<file path="config.mk">
export PLATFORM = ihp-sg13g2
export DESIGN_NAME = dbus_peri_arbiter
export DESIGN_NICKNAME = d
export VERILOG_FILES = /design/src/rtl/dbus_peri_arbiter.sv
export SDC_FILE = /design/constraint.sdc
export NUM_CORES = 1
export LEC_CHECK = 0
export ABC_AREA = 1
export BUFFER_PORTS_ARGS = -buffer_cell sg13g2_buf_2
export CAP_MARGIN = 10
export CELL_PAD_IN_SITES_DETAIL_PLACEMENT = 1
export CELL_PAD_IN_SITES_GLOBAL_PLACEMENT = 1
export CORE_ASPECT_RATIO = 1.5
export CORE_UTILIZATION = 30
export CTS_BUF_LIST = sg13g2_buf_4
export CTS_CLUSTER_SIZE = 4
export DETAILED_ROUTE_END_ITERATION = 6
export GPL_ROUTABILITY_DRIVEN = 0
export PLACE_DENSITY_LB_ADDON = 0.1
export SLEW_MARGIN = 20
export SYNTH_ARGS = -nofsm -noshare
export SYNTH_HDL_FRONTEND = slang
export SYNTH_SLANG_ARGS = --single-unit
</file>
<file path="constraint.sdc">
create_clock -name clk -period 3.4 [get_ports clk]
set_input_delay 0.17 -clock clk [delete_from_list [all_inputs] [get_ports clk]]
set_output_delay 0.17 -clock clk [all_outputs]
set_load 0.02 [all_outputs]
</file>
<file path="src/rtl/dbus_peri_arbiter.sv">
// Round-robin arbiter sharing the peripheral data bus between NUM_REQ masters.
// One outstanding transaction, registered request fields, timeout answered with an error response.
module dbus_peri_arbiter #(
    parameter int                NUM_REQ        = 2,
    parameter int                ADDR_W         = 32,
    parameter int                DATA_W         = 32,
    parameter int                TIMEOUT_CYCLES = 256,
    parameter logic [DATA_W-1:0] ERR_RDATA      = 32'hDEADBEEF
) (
    input  logic                          clk,
    input  logic                          reset,
    input  logic [NUM_REQ-1:0]            req_valid_i,
    input  logic [NUM_REQ-1:0]            req_we_i,
    input  logic [NUM_REQ*ADDR_W-1:0]     req_addr_i,
    input  logic [NUM_REQ*DATA_W-1:0]     req_wdata_i,
    input  logic [NUM_REQ*DATA_W/8-1:0]   req_sel_i,
    output logic [NUM_REQ-1:0]            req_ack_o,
    output logic                          req_err_o,
    output logic [DATA_W-1:0]             req_rdata_o,
    output logic                          peri_req_o,
    output logic                          peri_we_o,
    output logic [ADDR_W-1:0]             peri_addr_o,
    output logic [DATA_W-1:0]             peri_wdata_o,
    output logic [DATA_W/8-1:0]           peri_sel_o,
    input  logic                          peri_ack_i,
    input  logic [DATA_W-1:0]             peri_rdata_i,
    output logic                          arb_busy_o
);

    localparam int SEL_W = DATA_W / 8;
    localparam int PTR_W = $clog2(NUM_REQ);
    localparam int TMO_W = $clog2(TIMEOUT_CYCLES);
    localparam logic [TMO_W-1:0] TMO_LAST = TMO_W'(TIMEOUT_CYCLES - 1);
    localparam logic [PTR_W-1:0] LAST_REQ = PTR_W'(NUM_REQ - 1);

    typedef enum logic [1:0] {
        IDLE = 2'd0,
        BUSY = 2'd1,
        RESP = 2'd2
    } state_t;

    state_t             state;
    state_t             state_next;
    logic [PTR_W-1:0]   rr_ptr;
    logic [PTR_W-1:0]   grant;
    logic [PTR_W-1:0]   pick;
    logic               pick_found;
    logic [PTR_W:0]     cand;
    logic [TMO_W-1:0]   tmo_cnt;
    logic               tmo_hit;
    logic               busy_done;
    logic [NUM_REQ-1:0] grant_onehot;

    // Scan from rr_ptr upward; iterating backwards lets the lowest offset win.
    always_comb begin
        pick       = rr_ptr;
        pick_found = 1'b0;
        cand       = '0;
        for (int i = NUM_REQ - 1; i >= 0; i--) begin
            cand = {1'b0, rr_ptr} + (PTR_W + 1)'(i);
            if (cand >= (PTR_W + 1)'(NUM_REQ)) begin
                cand = cand - (PTR_W + 1)'(NUM_REQ);
            end
            if (req_valid_i[cand[PTR_W-1:0]]) begin
                pick       = cand[PTR_W-1:0];
                pick_found = 1'b1;
            end
        end
    end

    assign tmo_hit      = (tmo_cnt == TMO_LAST);
    assign busy_done    = peri_ack_i || tmo_hit;
    assign grant_onehot = {{(NUM_REQ - 1){1'b0}}, 1'b1} << grant;

    always_comb begin
        state_next = state;
        case (state)
            IDLE:    if (pick_found) state_next = BUSY;
            BUSY:    if (busy_done) state_next = RESP;
            RESP:    state_next = IDLE;
            default: state_next = IDLE;
        endcase
    end

    always_ff @(posedge clk or posedge reset) begin
        if (reset) begin
            state      <= IDLE;
            arb_busy_o <= 1'b0;
        end else begin
            state      <= state_next;
            arb_busy_o <= (state_next != IDLE);
        end
    end

    // Datapath; an ack arriving on the timeout cycle takes priority over the error response.
    always_ff @(posedge clk or posedge reset) begin
        if (reset) begin
            rr_ptr       <= '0;
            grant        <= '0;
            tmo_cnt      <= '0;
            req_ack_o    <= '0;
            req_err_o    <= 1'b0;
            req_rdata_o  <= '0;
            peri_req_o   <= 1'b0;
            peri_we_o    <= 1'b0;
            peri_addr_o  <= '0;
            peri_wdata_o <= '0;
            peri_sel_o   <= '0;
        end else begin
            req_ack_o <= '0;
            case (state)
                IDLE: begin
                    if (pick_found) begin
                        grant        <= pick;
                        peri_we_o    <= req_we_i[pick];
                        peri_addr_o  <= req_addr_i[int'(pick) * ADDR_W +: ADDR_W];
                        peri_wdata_o <= req_wdata_i[int'(pick) * DATA_W +: DATA_W];
                        peri_sel_o   <= req_sel_i[int'(pick) * SEL_W +: SEL_W];
                        tmo_cnt      <= '0;
                        peri_req_o   <= 1'b1;
                    end
                end
                BUSY: begin
                    if (peri_ack_i) begin
                        req_rdata_o <= peri_rdata_i;
                        req_err_o   <= 1'b0;
                    end else if (tmo_hit) begin
                        req_rdata_o <= ERR_RDATA;
                        req_err_o   <= 1'b1;
                    end else begin
                        tmo_cnt <= tmo_cnt + 1'b1;
                    end
                    if (busy_done) begin
                        peri_req_o <= 1'b0;
                        req_ack_o  <= grant_onehot;
                    end
                end
                RESP: begin
                    rr_ptr <= (grant == LAST_REQ) ? '0 : grant + 1'b1;
                end
                default: begin
                end
            endcase
        end
    end

endmodule

</file>
==> run summary, run 1 <==
Status: complete, but fails checks
Failing checks: max-fanout violations
Die area: 46,500 um^2
WL final: 32,800 um
Syn Area/Cell: 16.0 um^2
Post-Syn Area: 9740 um^2
Critical path endpoint category: flip-flop
# IOs: 281
TAP cells: 0
Crit path max fanout: 8
CTS sink count: 118
First-pass GRT wire length: 48,100 um
Grt ovf: 0
WL per Instance: 29.3 um
Drt via density: 5.38
Setup Fix Bufs, Post-CTS: 0
Detail Route Metal3 WL: 13,700 um
Core footprint: 31,500 um^2
Reg2Reg Depth: 10
Slew HR: 88.9%
Max cap viols: 0
TritonRoute pass-1 iters: 4
Hold depth: 3
FMAX: 514 MHz
Fraction of layout cells with a size suffix above 1: 29.8%
YS warnings: 1
Placement Setup Slack: 1.49 ns
Fin worst setup slack: 1.46 ns
Final hold violation count: 0
Via count: 6,029
Final Skew: 0.0111 ns
Critical path launch point type: flip-flop
First DRT Iteration DRCs: 338
Required time of the critical path: 3.63 ns
Initial antenna violation count: 0
Antenna diodes: 0
Min Tclk post-route: 1.94 ns
Placed cell area: 12,500 um^2
Root buf cell: buf_4
Largest net degree at the start of global routing: 17
Max-fanout violation count: 1
Routed Antenna Nets: 0
Detail Placement HPWL: 25,000 um
Worst-skew pair later-pin latency: 0.38 ns
Die X: 182 um
FF-to-FF End: req_rdata_o[3]$_DFFE_PP0P_
Yosys cell types: 21
Worst hold path class: primary input to flip-flop
H-tree levels: 5
Fin cells: 1,120
Register-to-register setup slack: 1.46 ns
Tot GR Track Use: 9.15%
Clk pin slew, worst setup/hold paths: 0.04 ns
RSZ-0062 raised after global routing: no
Metal4 wire length: 811 um
Final number of setup-violating endpoints: 0
Worst vdd rail ir drop: 5210 uV
Synth Register Bits: 118
Hold EP: peri_addr_o[8]$_DFFE_PP0P_
Cells after DPL: 926
Row count: 57
Count of final max-slew check failures: 0
Register area share after synthesis: 59.4%
CTS tree: built
Area Growth Syn to Fin: 58.5%
Setup Total Neg Slack: 0 ns
Leak: 1.01 uW
Initial core utilization: 30.9%
Port buffer count: 280
CTS max path bufs: 3
Synthesized Nets: 785
Final nets: 1,287
Post-synthesis cell count: 610
Vias in the first global route: 6,438
Final Cell Area: 15,400 um^2
Fin crit share: 57.2%
CP Launch Point: tmo_cnt[0]$_DFFE_PP0P_
Residual DRC: 0
CTS buffer count: 49
Final core occ: 48.9%
HP Start: req_addr_i[8]
Wl on Metal2: 18,400 um
R2R Path Start: tmo_cnt[0]$_DFFE_PP0P_
Pwr Density: 385 nW/um^2
Die Ht: 256 um
Critical path arrival: 2.18 ns
Setup CP Type: flip-flop to flip-flop
Top Metal Used: Metal4
Worst slew pin tran: 0.278 ns
==> Yosys cell counts (all sizes together) <==
master | n | area share [%]
o21ai | 16 | 1.5
nand4 | 1 | 0.11
dfrbpq | 118 | 59
a22oi | 93 | 10
nand3 | 10 | 0.93
nor2 | 9 | 0.75
buf | 39 | 3.7
nand2b | 1 | 0.093
nor2b | 2 | 0.19
a21oi | 73 | 6.8
inv | 139 | 7.8
and2 | 1 | 0.093
nor3 | 4 | 0.45
nand2 | 104 | 7.8
==> cells in the final DEF (no fill, tap or decap), types with 2 or more instances in the layout <==
| cell type | synthesis | layout |
|---|---|---|
| a21oi_1 | 73 | 73 |
| inv_1 | 138 | 148 |
| dfrbpq_1 | 118 | 118 |
| buf_4 | 1 | 49 |
| nor3_1 | 3 | 3 |
| nand2_1 | 103 | 103 |
| a22oi_1 | 93 | 93 |
| dlygate4sd3_1 | 0 | 135 |
| nor2_2 | 2 | 2 |
| nand3_1 | 10 | 10 |
| nor2b_1 | 2 | 2 |
| nor2_1 | 7 | 7 |
| buf_2 | 3 | 280 |
| buf_1 | 31 | 75 |
| o21ai_1 | 16 | 16 |
==> cell type report <==
type,count,area [um^2]
clock buffer,49,711
clock inverter,10,54.4
fill,2216,16100
inverter,139,762
multi-input combinational,314,2830
sequential,118,5780
timing repair buffer,490,5290
==> power breakdown <==
group          internal (uW)  total, uW  switching [uW]
clock network            533        937             403
logic                    840       2070            1230
registers               2720       2940             220
==> sequential cells by signal (all words and copies together), names as in the netlist <==
name	flops
grant	1
peri_we_o	1
state	2
arb_busy_o	1
req_ack_o	2
peri_sel_o	4
req_err_o	1
tmo_cnt	8
peri_addr_o	32
peri_req_o	1
rr_ptr	1
req_rdata_o	32
peri_wdata_o	32
==> layer usage <==
| layer | up-vias | global-route usage (%) |
|---|---|---|
| Metal1 | 3100 | - |
| Metal2 | 2811 | 24.2 |
| Metal3 | 118 | 13.5 |
| Metal4 | 0 | 0.202 |
| Metal5 | - | 0 |
==> how the worst max path moves through the flow <==
stage,endpoint,slack (ns),cells past startpoint
after global placement,req_rdata_o[6]$_DFFE_PP0P_,1.60,10
after detailed placement,req_rdata_o[2]$_DFFE_PP0P_,1.49,10
after global routing,req_rdata_o[3]$_DFFE_PP0P_,1.28,10
after CTS,req_rdata_o[2]$_DFFE_PP0P_,1.47,10
after floorplan,arb_busy_o$_DFF_PP0_,1.00,1
final,req_rdata_o[3]$_DFFE_PP0P_,1.46,10
==> through the flow <==
step	total power, uW	hold WS (ns)
global route	6300	-0.000240
CTS	5950	0.0000595
detailed placement	4850	0.284
global placement	4780	0.281
finish	5950	0.0235
floorplan	3980	0.256
==> worst max-delay path, cell delays in order, from the launching register on <==
cell and delay, ns:
dfrbpq_1 0.24, nand3_1 0.20, nor3_2 0.16, nand4_1 0.20
nand2_1 0.07, nand2_1 0.22, buf_1 0.19, buf_1 0.13
buf_1 0.14, buf_1 0.16, a22oi_1 0.11
==> kinds of logic after synthesis <==
logic type      synth area share, %
simple gates                   10.4
compound gates                 18.7
buf+inv                        11.5
flops                          59.4
==> what timing repair did <==
item                      in CTS  in global routing
hold buffers                 111                 24
hold endpoints to repair     101                 24
gates resized for setup        0                  0
No activity file was read; power rests on OpenSTA's default activity.
==> run 2: changes to the inputs <==
==> constraint.sdc (replaced) <==
create_clock -name clk -period 1.9 [get_ports clk]
set_input_delay 0.095 -clock clk [delete_from_list [all_inputs] [get_ports clk]]
set_output_delay 0.095 -clock clk [all_outputs]
set_load 0.02 [all_outputs]
==> run 2 against run 1 <==
- first-iteration DRC count shrank 4.1%
- die area is the same
- clock power grew 80%
- total power grew 95%
- hold slack gained 0.051 ns
- sequential power grew 79%
- final cell count grew 3.8%
- via count grew 1.2%
- global-route usage grew 0.35 points
- combinational power grew 120%
- register-to-register slack lost 1.3 ns
- the run still ends with max-fanout violations unresolved
==> run summary, run 2 (synthesized netlist as in run 1, its figures left out) <==
Setup Total Neg Slack: 0 ns (unchanged)
Via count: 6,101 (was 6,029)
Critical path endpoint category: flip-flop (unchanged)
Required time of the critical path: 2.16 ns (was 3.63 ns)
Failing checks: max-fanout violations (unchanged)
Setup Fix Bufs, Post-CTS: 0 (unchanged)
Commonest non-fill, non-tap cells in the layout: buf_2 (287), dlygate4sd3_1 (173), inv_1 (146) (was buf_2 (280), inv_1 (148), dlygate4sd3_1 (135))
Final nets: 1,330 (was 1,287)
Pwr Density: 718 nW/um^2 (was 385 nW/um^2)
Min Tclk post-route: 1.74 ns (was 1.94 ns)
Tot GR Track Use: 9.50% (was 9.15%)
First-pass GRT wire length: 50,400 um (was 48,100 um)
Core footprint: 31,500 um^2 (unchanged)
Worst hold path class: primary input to flip-flop (unchanged)
Drt via density: 5.25 (was 5.38)
RSZ-0062 raised after global routing: no (unchanged)
Setup CP Type: flip-flop to flip-flop (unchanged)
Detail Route Metal3 WL: 13,900 um (was 13,700 um)
Final number of setup-violating endpoints: 0 (unchanged)
Root buf cell: buf_4 (unchanged)
Leak: 0.980 uW (was 1.01 uW)
Top flop regs: peri_addr_o: 32 flops, peri_wdata_o: 32 flops, req_rdata_o: 32 flops (unchanged)
Antenna diodes: 0 (unchanged)
Slew HR: 88.9% (about the same)
Max-fanout violation count: 1 (unchanged)
Final Skew: 0.0140 ns (was 0.0111 ns)
FMAX: 574 MHz (was 514 MHz)
Most common cell after layout, fill and taps aside: buf_2 (unchanged)
Grt ovf: 0 (unchanged)
Max cap viols: 0 (unchanged)
Tot Pwr: 11,600 uW (was 5950 uW)
Row count: 57 (unchanged)
Detail Placement HPWL: 24,700 um (was 25,000 um)
Routed Antenna Nets: 0 (unchanged)
Final hold violation count: 0 (unchanged)
Final core occ: 51.1% (was 48.9%)
WL final: 32,900 um (was 32,800 um)
Residual DRC: 0 (unchanged)
Die Ht: 256 um (unchanged)
Clk pin slew, worst setup/hold paths: 0.04 ns (about the same)
Status: complete, but fails checks (unchanged)
Critical path launch point type: flip-flop (unchanged)
Fraction of layout cells with a size suffix above 1: 29.8% (about the same)
TritonRoute pass-1 iters: 4 (unchanged)
Vias in the first global route: 6,780 (was 6,438)
Metal4 wire length: 516 um (was 811 um)
Die area: 46,500 um^2 (unchanged)
Count of final max-slew check failures: 0 (unchanged)
Worst slew pin tran: 0.279 ns (was 0.278 ns)
Largest net degree at the start of global routing: 17 (unchanged)
Worst vdd rail ir drop: 12,700 uV (was 5210 uV)
WL per Instance: 28.3 um (was 29.3 um)
H-tree levels: 5 (unchanged)
TAP cells: 0 (unchanged)
Area Growth Syn to Fin: 65.6% (was 58.5%)
First DRT Iteration DRCs: 324 (was 338)
Port buffer count: 280 (unchanged)
Crit path max fanout: 8 (unchanged)
Initial core utilization: 30.9% (unchanged)
CTS sink count: 118 (unchanged)
CTS buffer count: 49 (unchanged)
CTS tree: built (unchanged)
Critical path arrival: 2.01 ns (was 2.18 ns)
# IOs: 281 (unchanged)
Die X: 182 um (unchanged)
Worst-skew pair later-pin latency: 0.38 ns (about the same)
Fin crit share: 91.8% (was 57.2%)
Initial antenna violation count: 0 (unchanged)
CTS max path bufs: 3 (unchanged)
Wl on Metal2: 18,500 um (was 18,400 um)
run 2: metal layers:
layer	vias up	GRT usage, %	share of wire, %
Metal3	75	14.0	42
Metal2	2840	25.2	56
Metal4	0	0.106	1.6
Metal5	-	0	0
Metal1	3186	-	-
run 2: worst paths after layout:
path | startpoint | endpoint | slack (ns) | depth (start not counted)
setup reg to reg | rr_ptr$_DFFE_PP0P_ | peri_addr_o[2]$_DFFE_PP0P_ | 0.16 | 10
min in group asynchronous | reset | tmo_cnt[6]$_DFFE_PP0P_ | 0.36 | 3
max in group asynchronous | reset | peri_wdata_o[16]$_DFFE_PP0P_ | 0.86 | 6
setup / recovery | rr_ptr$_DFFE_PP0P_ | peri_addr_o[2]$_DFFE_PP0P_ | 0.16 | 10
hold / removal | peri_ack_i | tmo_cnt[6]$_DFFE_PP0P_ | 0.07 | 6
hold reg to reg | req_rdata_o[6]$_DFFE_PP0P_ | req_rdata_o[6]$_DFFE_PP0P_ | 0.29 | 2
run 2: report_power, final:
part | internal, uW | switching (uW) | total [uW]
clock | 954 | 731 | 1690
combinational | 2350 | 2290 | 4630
sequential | 4870 | 387 | 5260
total | 8170 | 3410 | 11600
run 2: through the flow:
step | setup slack [ns] | cells | area, um^2 | hold slack (ns)
finish | 0.157 | 1163 | 16100 | 0.0747
global route | 0.00848 | 1163 | 16100 | 0.0647
CTS | 0.0997 | 1163 | 16100 | 0.0576
detailed placement | 0.391 | 931 | 12500 | 0.269
global placement | 0.444 | 931 | 12500 | 0.265
floorplan | 0.563 | 610 | 9740 | 0.194
run 2: final cells by class:
type	instances	area [um^2]
clock inverters	10	54.4
repair buffers	533	5970
clock buffers	49	711
inverters	139	766
multi-input cells	314	2840
fillers	2205	15400
flip-flops and latches	118	5780
run 2: worst max-delay path, cell delays in order (launching register included):
cell and delay (ns):
dfrbpq_1 0.18, inv_1 0.04, o21ai_1 0.11, nand2_2 0.11, buf_1 0.17, buf_1 0.16, buf_1 0.16, buf_2 0.15
a21oi_1 0.09, a22oi_1 0.07, dlygate4sd3_1 0.39
run 2: timing repair:
action,CTS,global route
hold endpoints to repair,103,0
hold buffers,173,0
resized for setup,0,4
setup endpoints to repair,0,19
